--- src/rtl/cswap_pkg.sv ---
// cswap_pkg: shared constants, group-count helper and stage-1 payload type for cla_cmp_swap.
package cswap_pkg;
    localparam int GRP_W = 4;
    localparam int MAX_W = 32;
    localparam int MAX_GRP = MAX_W / GRP_W;

    function automatic int ngrp(input int width);
        return width / GRP_W;
    endfunction

    typedef struct packed {
        logic [MAX_W-1:0]   a;
        logic [MAX_W-1:0]   b;
        logic [MAX_GRP-1:0] grp_g;
        logic [MAX_GRP-1:0] grp_p;
        logic               valid;
    } s1_t;
endpackage

--- src/rtl/cla_pg_group4.sv ---
// cla_pg_group4: 4-bit group generate/propagate for A + ~B (subtraction) lookahead.
module cla_pg_group4 (
    input  logic [3:0] a,
    input  logic [3:0] b,
    output logic       grp_g,
    output logic       grp_p
);
    logic [3:0] g, p;
    assign g = a & ~b;
    assign p = a ^ ~b;
    assign grp_g = g[3] | (p[3] & g[2]) | (p[3] & p[2] & g[1]) | (p[3] & p[2] & p[1] & g[0]);
    assign grp_p = &p;
endmodule

--- src/rtl/cla_cmp_swap.sv ---
// cla_cmp_swap: 2-stage CLA compare-and-swap with ready/valid; define CSWAP_STATS_EN for the swap_count port.
module cla_cmp_swap
    import cswap_pkg::*;
#(
    parameter int WIDTH = 16
) (
    input  logic             clk,
    input  logic             rst_n,
    input  logic             in_valid,
    output logic             in_ready,
    input  logic [WIDTH-1:0] in_a,
    input  logic [WIDTH-1:0] in_b,
    output logic             out_valid,
    input  logic             out_ready,
    output logic [WIDTH-1:0] out_min,
    output logic [WIDTH-1:0] out_max,
    output logic             out_swapped,
    output logic             out_equal
`ifdef CSWAP_STATS_EN
    ,
    output logic [15:0]      swap_count
`endif
);
    localparam int NGRP = ngrp(WIDTH);

    logic             en;
    logic [NGRP-1:0]  grp_g, grp_p;
    s1_t              s1_d, s1_q;
    logic [WIDTH-1:0] a_s1, b_s1;
    logic [NGRP-1:0]  g_s1, p_s1;
    logic             cout, equal, gt;
    logic             s2_valid_d, s2_valid_q;
    logic [WIDTH-1:0] out_min_d, out_min_q, out_max_d, out_max_q;
    logic             out_swapped_d, out_swapped_q, out_equal_d, out_equal_q;

    assign en = ~s2_valid_q | out_ready;
    assign in_ready = en;

    for (genvar i = 0; i < NGRP; i++) begin : g_grp
        cla_pg_group4 u_pg (
            .a     (in_a[GRP_W*i +: GRP_W]),
            .b     (in_b[GRP_W*i +: GRP_W]),
            .grp_g (grp_g[i]),
            .grp_p (grp_p[i])
        );
    end

    always_comb begin
        s1_d = s1_q;
        if (en) begin
            s1_d = '0;
            s1_d.a[WIDTH-1:0] = in_a;
            s1_d.b[WIDTH-1:0] = in_b;
            s1_d.grp_g[NGRP-1:0] = grp_g;
            s1_d.grp_p[NGRP-1:0] = grp_p;
            s1_d.valid = in_valid;
        end
    end

    assign a_s1 = s1_q.a[WIDTH-1:0];
    assign b_s1 = s1_q.b[WIDTH-1:0];
    assign g_s1 = s1_q.grp_g[NGRP-1:0];
    assign p_s1 = s1_q.grp_p[NGRP-1:0];

    // Payload slots above WIDTH are always zero in narrower builds.
    if (WIDTH < MAX_W) begin : g_pad
        logic pad_unused;
        assign pad_unused = ^{s1_q.a[MAX_W-1:WIDTH], s1_q.b[MAX_W-1:WIDTH],
                              s1_q.grp_g[MAX_GRP-1:NGRP], s1_q.grp_p[MAX_GRP-1:NGRP]};
    end

    always_comb begin
        cout = 1'b1;
        for (int i = 0; i < NGRP; i++) cout = g_s1[i] | (p_s1[i] & cout);
        equal = &p_s1;
        gt = cout & ~equal;
        s2_valid_d = en ? s1_q.valid : s2_valid_q;
        out_min_d = en ? (gt ? b_s1 : a_s1) : out_min_q;
        out_max_d = en ? (gt ? a_s1 : b_s1) : out_max_q;
        out_swapped_d = en ? gt : out_swapped_q;
        out_equal_d = en ? equal : out_equal_q;
    end

    always_ff @(posedge clk) begin
        if (!rst_n) begin
            s1_q <= '0;
            s2_valid_q <= 1'b0;
            out_min_q <= '0;
            out_max_q <= '0;
            out_swapped_q <= 1'b0;
            out_equal_q <= 1'b0;
        end else begin
            s1_q <= s1_d;
            s2_valid_q <= s2_valid_d;
            out_min_q <= out_min_d;
            out_max_q <= out_max_d;
            out_swapped_q <= out_swapped_d;
            out_equal_q <= out_equal_d;
        end
    end

    assign out_valid = s2_valid_q;
    assign out_min = out_min_q;
    assign out_max = out_max_q;
    assign out_swapped = out_swapped_q;
    assign out_equal = out_equal_q;

`ifdef CSWAP_STATS_EN
    logic [15:0] swap_count_d, swap_count_q;

    always_comb begin
        swap_count_d = (s2_valid_q & out_ready & out_swapped_q & ~&swap_count_q) ? swap_count_q + 16'd1 : swap_count_q;
    end

    always_ff @(posedge clk) begin
        if (!rst_n) swap_count_q <= '0;
        else swap_count_q <= swap_count_d;
    end

    assign swap_count = swap_count_q;
`endif
endmodule

--- config.mk ---
export PLATFORM = asap7
export DESIGN_NAME = cla_cmp_swap
export DESIGN_NICKNAME = d
export VERILOG_FILES = /design/src/rtl/cswap_pkg.sv /design/src/rtl/cla_pg_group4.sv /design/src/rtl/cla_cmp_swap.sv
export SDC_FILE = /design/constraint.sdc
export NUM_CORES = 1
export LEC_CHECK = 0
export ABC_AREA = 1
export BUFFER_PORTS_ARGS = -buffer_cell BUFx2_ASAP7_75t_R
export CAP_MARGIN = 30
export CORE_MARGIN = 2
export CORE_UTILIZATION = 45
export CORNER = BC
export CTS_BUF_LIST = BUFx4_ASAP7_75t_R
export CTS_CLUSTER_SIZE = 28
export DETAILED_ROUTE_END_ITERATION = 10
export PLACE_DENSITY = 0.81
export SLEW_MARGIN = 10
export SYNTH_ARGS = -nofsm -noshare
export SYNTH_HDL_FRONTEND = slang
export SYNTH_SLANG_ARGS = --single-unit
--- constraint.sdc ---
# times in ps, capacitances in fF
create_clock -name clk -period 180 [get_ports clk]
set_input_delay 9 -clock clk [delete_from_list [all_inputs] [get_ports clk]]
set_output_delay 9 -clock clk [all_outputs]
set_load 3 [all_outputs]
After elaboration in Yosys (flattened, before gate mapping)

Cells that the tools add are included.

Bitwise logic cells: 55
Reductions and logical operators: 5
Muxes and demuxes: 2

Operator list:

| kind             | number |
|---|---|
| $mux 16          | 2 |
| $and 1x1->1      | 24 |
| $reduce_and 4->1 | 5 |
| $or 1x1->1       | 17 |
| $and 4x4->4      | 4 |
| $not 4->4        | 4 |
| $xor 4x4->4      | 4 |
| $not 1->1        | 2 |

Bits of input ports: 36
Output and inout port bits: 36
Logic and storage cells: 72
Register bits: 76

Longest topological paths before layout

Gate-level depths: netlist of the first run.

Word-level depth: 9
Gate-level depth with buffers: 8
Mapped depth without buffers: 7

Cells and area by module

A second synthesis of the first run with hierarchy kept.

Cell total of the unflattened synthesis: 482
Area total of the unflattened synthesis: 60.930 sq um

By module, submodules not included:

| module        | area each (sq um) | cells an instance | times used | seq. area each (sq um) |
|---|---|---|---|---|
| cla_cmp_swap  | 52.940            | 406               | 1          | 22.162 |
| cla_pg_group4 | 1.997             | 19                | 4          | 0.000 |

Least setup slack after synthesis of the first run

OpenSTA, ideal clock, no wires.

Path type: register -> register
Start: register s1_q, in the netlist p_s1[2]
End: register out_swapped_q (netlist: out_swapped)
Buffers on the path: 1
Arrival: 156.7 ps
Stages on the path, launching flop included: 8
Required time: 164.9 ps
Setup time: 15.1 ps
Slack: 8.2 ps
Period minus slack after synthesis: 171.8 ps
Cell sequence: DFFHQNx1 NOR2x2 AND2x2 INVx2 OAI21x1 INVx4 BUFx12f OA21x2

Word-level cells in the longest chain between the ends: 5
Elaborated cells between the ends (all ways): 7
Those cells by class: bitwise: 6; reduce/logical: 1

Ends and longest elaborated chain:

| element                | line               | text |
|---|---|---|
| start, declared        | cla_cmp_swap.sv:28 | `s1_t s1_d, s1_q;` |
| start signal, assigned | cla_cmp_swap.sv:86 | `s1_q <= '0;` |
| start signal, assigned | cla_cmp_swap.sv:93 | `s1_q <= s1_d;` |
| $and 1x1->1            | cla_cmp_swap.sv:74 | `for (int i = 0; i < NGRP; i++) cout = g_s1[i] \| (p_s1[i] & cout);` |
| $or 1x1->1             | cla_cmp_swap.sv:74 |  |
| $and 1x1->1            | cla_cmp_swap.sv:74 |  |
| $or 1x1->1             | cla_cmp_swap.sv:74 |  |
| $and 1x1->1 *          | cla_cmp_swap.sv:76 | `gt = cout & ~equal;` |
| end signal, assigned   | cla_cmp_swap.sv:97 | `out_swapped_q <= out_swapped_d;` |
| end, declared          | cla_cmp_swap.sv:34 | `logic out_swapped_d, out_swapped_q, out_equal_d, out_equal_q;` |

Mark *: on every way between the ends. The rest lies on a longest branch, timed or not.
A chain may end at the register's enable or synchronous reset.

Worst setup path after layout of the first run

Start: register s2_valid_q (netlist: out_valid)
End: register out_min_q[9] (netlist: out_min[9])

Word-level cells in the longest chain between the ends: 2

Ends and longest elaborated chain:

| element                | line               | text |
|---|---|---|
| start, declared        | cla_cmp_swap.sv:32 | `logic s2_valid_d, s2_valid_q;` |
| start signal, assigned | cla_cmp_swap.sv:94 | `s2_valid_q <= s2_valid_d;` |
| $not 1->1              | cla_cmp_swap.sv:36 | `assign en = ~s2_valid_q \| out_ready;` |
| $or 1x1->1             | cla_cmp_swap.sv:36 |  |
| end signal, assigned   | cla_cmp_swap.sv:95 | `out_min_q <= out_min_d;` |
| end, declared          | cla_cmp_swap.sv:33 | `logic [WIDTH-1:0] out_min_d, out_min_q, out_max_d, out_max_q;` |

Every way passes these cells.

==> flow_metrics.env, run 1 <==
export IMPL_hold_viol_final=0
export IMPL_synth_comb_area_leader="compound AO/OA/AOI/OAI gates"
export IMPL_drc_errors=0
export IMPL_synth_nets=519
export IMPL_wl_m3_um=558
export IMPL_cts_setup_buffers=0
export IMPL_start_kind="register"
export IMPL_port_buffer_count=71
export IMPL_first_global_vias=3883
export IMPL_die_x_um=15.57
export IMPL_dp_slack_ps=7.521
export IMPL_synth_simple_area_share_pct=14.78
export IMPL_drt_total_wl_mm=1.126
export IMPL_routedWlPerCell_um=1.671
export IMPL_period_share_pct=100.0
export IMPL_grt_pass1_wl_mm=1.843
export IMPL_reg2reg_depth=4
export IMPL_gp_congestion=0.5379
export IMPL_netlist_top_cells_area="DFFHQNx1 (37%), AOI21x1 (14%), OA21x2 (12%)"
export IMPL_drt_m2_wl_um=451
export IMPL_min_delay_worst_endpoint="a_s1[3]$_SDFFE_PN0P_"
export IMPL_violations="setup timing"
export IMPL_start_util_pct=46.20
export IMPL_reg2reg_from="out_valid$_SDFFE_PN0P_"
export IMPL_drv_cap=0
export IMPL_crit_path_end_kind="register"
export IMPL_clock_latency_ps=47
export IMPL_drt_iter0_drc=77
export IMPL_p_seq_share_pct=47.3
export IMPL_cts_sinks=76
export IMPL_fin_crit_ps=180.1
export IMPL_finalSetupViolations=1
export IMPL_hold_ws_ps=1.988
export IMPL_worst_slack_ps=-0.06727
export IMPL_synth_cells_most_frequent="INVx1 (90), DFFHQNx1 (76), OA21x2 (73)"
export IMPL_synth_largest_area_cell="DFFHQNx1"
export IMPL_viasPerCell=5.996
export IMPL_slew_headroom_pct=58.93
export IMPL_leakagePower_uw=0.04370
export IMPL_max_freq_ghz=5.553
export IMPL_slowest_delay_ps=46
export IMPL_synth_async_reset_ratio_pct=0
export IMPL_dieArea_um2=242.5
export IMPL_synth_top_area_share_pct=36.78
export IMPL_slew_viol_final=0
export IMPL_synth_compound_area_share_pct=32.20
export IMPL_worstPathArrival_ps=217
export IMPL_die_y_um=15.57
export IMPL_clock_skew_ps=2.717
export IMPL_area_growth_syn_to_layout_pct=17.61
export IMPL_syn_area_per_cell_um2=0.1248
export IMPL_yosys_area_share_adder_pct=0.8710
export IMPL_crit_chain="NOR2x2, BUFx6f, AO21x1, AOI21x1"
export IMPL_p_int_uw=1046
export IMPL_p_comb_share_pct=27.4
export IMPL_worstHoldPathCells=4
export IMPL_ys_ff_latch=76
export IMPL_ys_flop_type="DFFHQNx1"
export IMPL_rsz0062_at_grt="no"
export IMPL_status="finished with violations"
export IMPL_crit_fanout=59
export IMPL_nFillCells=693
export IMPL_hold_path_startpoint="in_a[3]"
export IMPL_grt_max_degree=60
export IMPL_m4_length_um=70
export IMPL_grt_usage_pct=5.712
export IMPL_ir_drop_uv=6443
export IMPL_num_vias=4041
export IMPL_cp_slowest_cell="DFFHQNx1"
export IMPL_setup_worst_path_class="reg -> reg"
export IMPL_cts_tree="done"
export IMPL_core_um2=130.4
export IMPL_final_nets=621
export IMPL_cts_reportedPaths_clkPinSlew_ps=18
export IMPL_ys_seq_area_share_pct=36.78
export IMPL_ant_nets=0
export IMPL_cts_inserted_buffers=9
export IMPL_synth_xor_xnor_area_share_pct=3.992
export IMPL_worstMarginPinSlew_ps=131.4
export IMPL_n_antenna_cell=0
export IMPL_io_pin_count=72
export IMPL_critPathRequiredTime_ps=217
export IMPL_pwr_share_clk_pct=25.3
export IMPL_clock_path_buffers=2
export IMPL_r2r_setup_slack_ps=-0.07
export IMPL_switching_share_pct=30.98
export IMPL_grt_overflow=0
export IMPL_layout_drive_gt1_share_pct=46.10
export IMPL_netlist_area_um2=60.26
export IMPL_cts_htree_levels=3
export IMPL_r2r_end="out_min[9]$_SDFFE_PN0P_"
export IMPL_power_density_mw_per_mm2=21390
export IMPL_hold_path_class="in -> reg"
export IMPL_synth_most_common_cell="INVx1"
export IMPL_cts_root_buffer="BUFx4"
export IMPL_power_switching_uw=469.6
export IMPL_synth_warnings=1
export IMPL_hpwl_um=846
export IMPL_critPathTopFamily="compound AO/OA/AOI/OAI gates"
export IMPL_drt_pass1_iterations=3
export IMPL_path_buf_inv=1
export IMPL_synth_cell_types=23
export IMPL_synth_cells=483
export IMPL_rows=42
==> worst register-to-register path, stage by stage, from the launching register on <==
cell      delay, ps
DFFHQNx1         46
NOR2x2           17
BUFx6f           23
AO21x1           75
AOI21x1          11
==> layer usage <==
layer  part of all wire, %  up-vias  track usage (%)
M1                       -     1726                -
M2                      40     2118            12.02
M3                      50      148            11.69
M4                     6.2       49            1.629
M5                     4.0        0            2.365
M6                       0        0                0
M7                       0        -                0
==> registers in the layout, indices dropped and copies added, names as in the netlist, 4 cells and up <==
name,flops
out_min,16
p_s1,4
out_max,16
g_s1,4
b_s1,16
a_s1,16
==> repair_timing <==
item	CTS	global route
setup endpoints to repair	0	0
hold buffers	34	3
hold endpoints to repair	38	3
resized for setup	0	0
==> cell families after synthesis <==
kind of cell / after synthesis
buffers and inverters: 122
XOR/XNOR: 15
adder cells (fa/ha/maj): 4
flip-flops: 76
AND/OR/NAND/NOR: 81
AO/OA/AOI/OAI: 185
==> how the worst max path moves through the flow <==
stage / from / to / slack (ps) / cells after the start
3_3_place_gp: p_s1[2]$_SDFFE_PN0P_ / out_max[5]$_SDFFE_PN0P_ / 11 / 8
2_1_floorplan: p_s1[2]$_SDFFE_PN0P_ / out_swapped$_SDFFE_PN0P_ / 8 / 7
6_report: out_valid$_SDFFE_PN0P_ / out_min[9]$_SDFFE_PN0P_ / -0.07 / 4
5_1_grt: out_valid$_SDFFE_PN0P_ / in_ready / 0.3 / 4
3_5_place_dp: p_s1[2]$_SDFFE_PN0P_ / out_max[5]$_SDFFE_PN0P_ / 8 / 8
4_1_cts: out_valid$_SDFFE_PN0P_ / in_ready / 6 / 4
==> final cells by class <==
class                      count  area [um^2]  area share [%]
clock buffer                  12        1.225           1.728
clock inverter                 4       0.2333          0.3292
timing repair buffer         121        9.419           13.29
sequential                    76        22.16           31.27
tap                           84        2.449           3.456
inverter                      92        4.082           5.760
multi-input combinational    285        31.30           44.17
==> power groups by stage <==
stage | Clock [uW] | Sequential [uW] | Combinational, uW
after CTS | 386 | 718 | 417
after global placement | 0 | 739 | 393
final | 383 | 717 | 415
after global routing | 405 | 720 | 434
after floorplan | 0 | 736 | 326
after detailed placement | 0 | 739 | 399
==> placed cells by master, fill, tap and decap left out, types with 12 or more instances in the layout <==
| cell | n |
|---|---|
| AOI21x1 | 72 |
| NAND2x1 | 22 |
| AO21x1 | 38 |
| INVx1 | 90 |
| NOR2x1 | 17 |
| BUFx2 | 108 |
| BUFx4 | 12 |
| DFFHQNx1 | 76 |
| OA21x2 | 73 |
| NAND2x2 | 29 |
==> stage by stage <==
step                      utilization (%)  instances  power, uW  cell area (um^2)   TNS, ps
final                               54.34        674       1516             70.87  -0.06727
after CTS                           54.17        671       1521             70.65         0
after global routing                54.34        674       1559             70.87         0
after global placement              51.15        621       1131             66.72         0
after detailed placement            51.15        621       1139             66.72         0
after floorplan                         -        483       1062             60.26         0
Note: power is estimated with default switching activity, not from simulation.
==> inputs of run 2 (changes only) <==
GPL_TIMING_DRIVEN = 1   (was default)
HOLD_SLACK_MARGIN = 10.0   (was default)
==> run 2 against run 1 <==
Net effect: the flow now finishes without violations; die area stayed put; global-route usage is 0.12 points higher; routed wire length is 2.0% higher; clock power hardly changed; final cell count is 4.7% higher; count of clock-buffer cells in the layout stayed put; power is 1.0% higher; non-clock buffer count is 32 higher; setup slack better by 3.3 ps; clock skew hardly changed; critical path type unchanged.
==> flow_metrics.env, run 2 (synthesis gave the netlist of run 1 again) <==
export IMPL_status="finished, final reports clean"
export IMPL_finalSetupViolations=0
export IMPL_clock_skew_ps=2.705
export IMPL_slew_viol_final=0
export IMPL_worstPathArrival_ps=214
export IMPL_crit_fanout=24
export IMPL_path_common_cell="AOI21x1"
export IMPL_max_freq_ghz=5.657
export IMPL_cts_htree_levels=3
export IMPL_dieArea_um2=242.5
export IMPL_rows=42
export IMPL_setup_worst_path_class="reg -> reg"
export IMPL_gp_congestion=0.5379
export IMPL_hpwl_um=846
export IMPL_ant_nets=0
export IMPL_drt_iter0_drc=74
export IMPL_period_share_pct=98.20
export IMPL_clock_path_buffers=2
export IMPL_cts_sinks=76
export IMPL_placed_cell_area_um2=66.72
export IMPL_worstMarginPinSlew_ps=115.2
export IMPL_layout_drive_gt1_share_pct=48.87
export IMPL_rsz0062_at_grt="no"
export IMPL_cp_slowest_cell="DFFHQNx1"
export IMPL_drt_total_wl_mm=1.149
export IMPL_grt_max_degree=60
export IMPL_final_area_um2=73.21
export IMPL_ir_drop_uv=6498
export IMPL_grt_overflow=0
export IMPL_crit_path_end_kind="register"
export IMPL_cts_reportedPaths_clkPinSlew_ps=17
export IMPL_hold_path_class="in -> reg"
export IMPL_final_common_cell="BUFx2"
export IMPL_grt_pass1_wl_mm=1.896
export IMPL_routedWlPerCell_um=1.627
export IMPL_fin_crit_ps=176.8
export IMPL_power_density_mw_per_mm2=20920
export IMPL_slew_headroom_pct=63.99
export IMPL_cts_root_buffer="BUFx4"
export IMPL_crit_chain="NOR2x2, NAND2x1, NOR2x1, OAI21x1, BUFx6f, AOI21x1, AOI21x1"
export IMPL_start_kind="register"
export IMPL_die_y_um=15.57
export IMPL_clock_latency_ps=47
export IMPL_regArea_um2=22.16
export IMPL_grt_usage_pct=5.830
export IMPL_final_cell_mix="BUFx2 (140), INVx1 (90), DFFHQNx1 (76)"
export IMPL_num_vias=4209
export IMPL_io_pin_count=72
export IMPL_cts_resized=0
export IMPL_hold_viol_final=0
export IMPL_critPathRequiredTime_ps=217
export IMPL_hold_ws_ps=11.49
export IMPL_first_global_vias=4074
export IMPL_setup_tns_ps=0
export IMPL_nFillCells=695
export IMPL_dp_slack_ps=7.521
export IMPL_cts_tree="done"
export IMPL_n_antenna_cell=0
export IMPL_cts_inserted_buffers=9
export IMPL_port_buffer_count=71
export IMPL_slowest_delay_ps=48
export IMPL_area_growth_syn_to_layout_pct=21.49
export IMPL_path_buf_inv=1
export IMPL_final_nets=653
export IMPL_drc_errors=0
export IMPL_leakagePower_uw=0.04510
export IMPL_multi_input_area_um2=31.30
export IMPL_core_um2=130.4
export IMPL_worst_slack_ps=3.240
export IMPL_viasPerCell=5.962
export IMPL_drv_cap=0
export IMPL_die_x_um=15.57
export IMPL_drt_pass1_iterations=3
export IMPL_totalPowerFinal_uw=1531
export IMPL_start_util_pct=46.20
export IMPL_critPathTopFamily="flip-flops"
-- run 2: changes by cell type in the layout (fill, tap and decap cells not counted), sizes merged --
cell  before  now
BUF      133  165
-- run 2: tightest hold or removal path, cell delays in order --
cell     delay, ps
BUFx2           10
BUFx2           15
NOR2x1           8
AND2x2          13
NOR2x1           8
AOI21x1          7
-- run 2: final timing paths --
check / start / end / slack (ps) / depth (start not counted)
worst max-delay path: p_s1[2]$_SDFFE_PN0P_ / out_min[0]$_SDFFE_PN0P_ / 3 / 7
worst min-delay path: in_b[5] / g_s1[1]$_SDFFE_PN0P_ / 11 / 6
worst max register to register: p_s1[2]$_SDFFE_PN0P_ / out_min[0]$_SDFFE_PN0P_ / 3 / 7
worst min register to register: s1_q[0]$_SDFFE_PN0P_ / out_valid$_SDFFE_PN0P_ / 39 / 1
-- run 2: layer usage --
metal	up-vias	GRT usage [%]	share of wire [%]	routed length [um]
M1	1790	-	-	-
M2	2211	12.25	40	457
M3	157	12.06	50	577
M4	51	1.548	5.7	66
M5	0	2.382	4.1	47
M6	0	0	0	0
M7	-	0	0	0
-- run 2: what timing repair did --
| item | CTS | global route |
|---|---|---|
| setup endpoints to repair | 0 | 0 |
| hold buffers | 69 | 0 |
| endpoints found under the hold margin | 55 | 0 |
| setup buffers | 0 | 0 |
-- run 2: cell type report --
type	instances	share of cell area (%)
timing repair buffer	153	16.05
clock buffer	12	1.673
sequential	76	30.27
inverter	92	5.577
tap	84	3.346
clock inverter	4	0.3187
multi-input combinational	285	42.76
-- run 2: where the power goes --
part	switching [uW]	total [uW]	internal, uW
clock	218	383	165
sequential	23.1	717	694
combinational	233	431	198
total	474	1530	1060
-- run 2: stage by stage --
step,utilization [%],std cells
2_1_floorplan,-,483
3_3_place_gp,51.15,621
3_5_place_dp,51.15,621
4_1_cts,56.13,706
5_1_grt,56.13,706
6_report,56.13,706
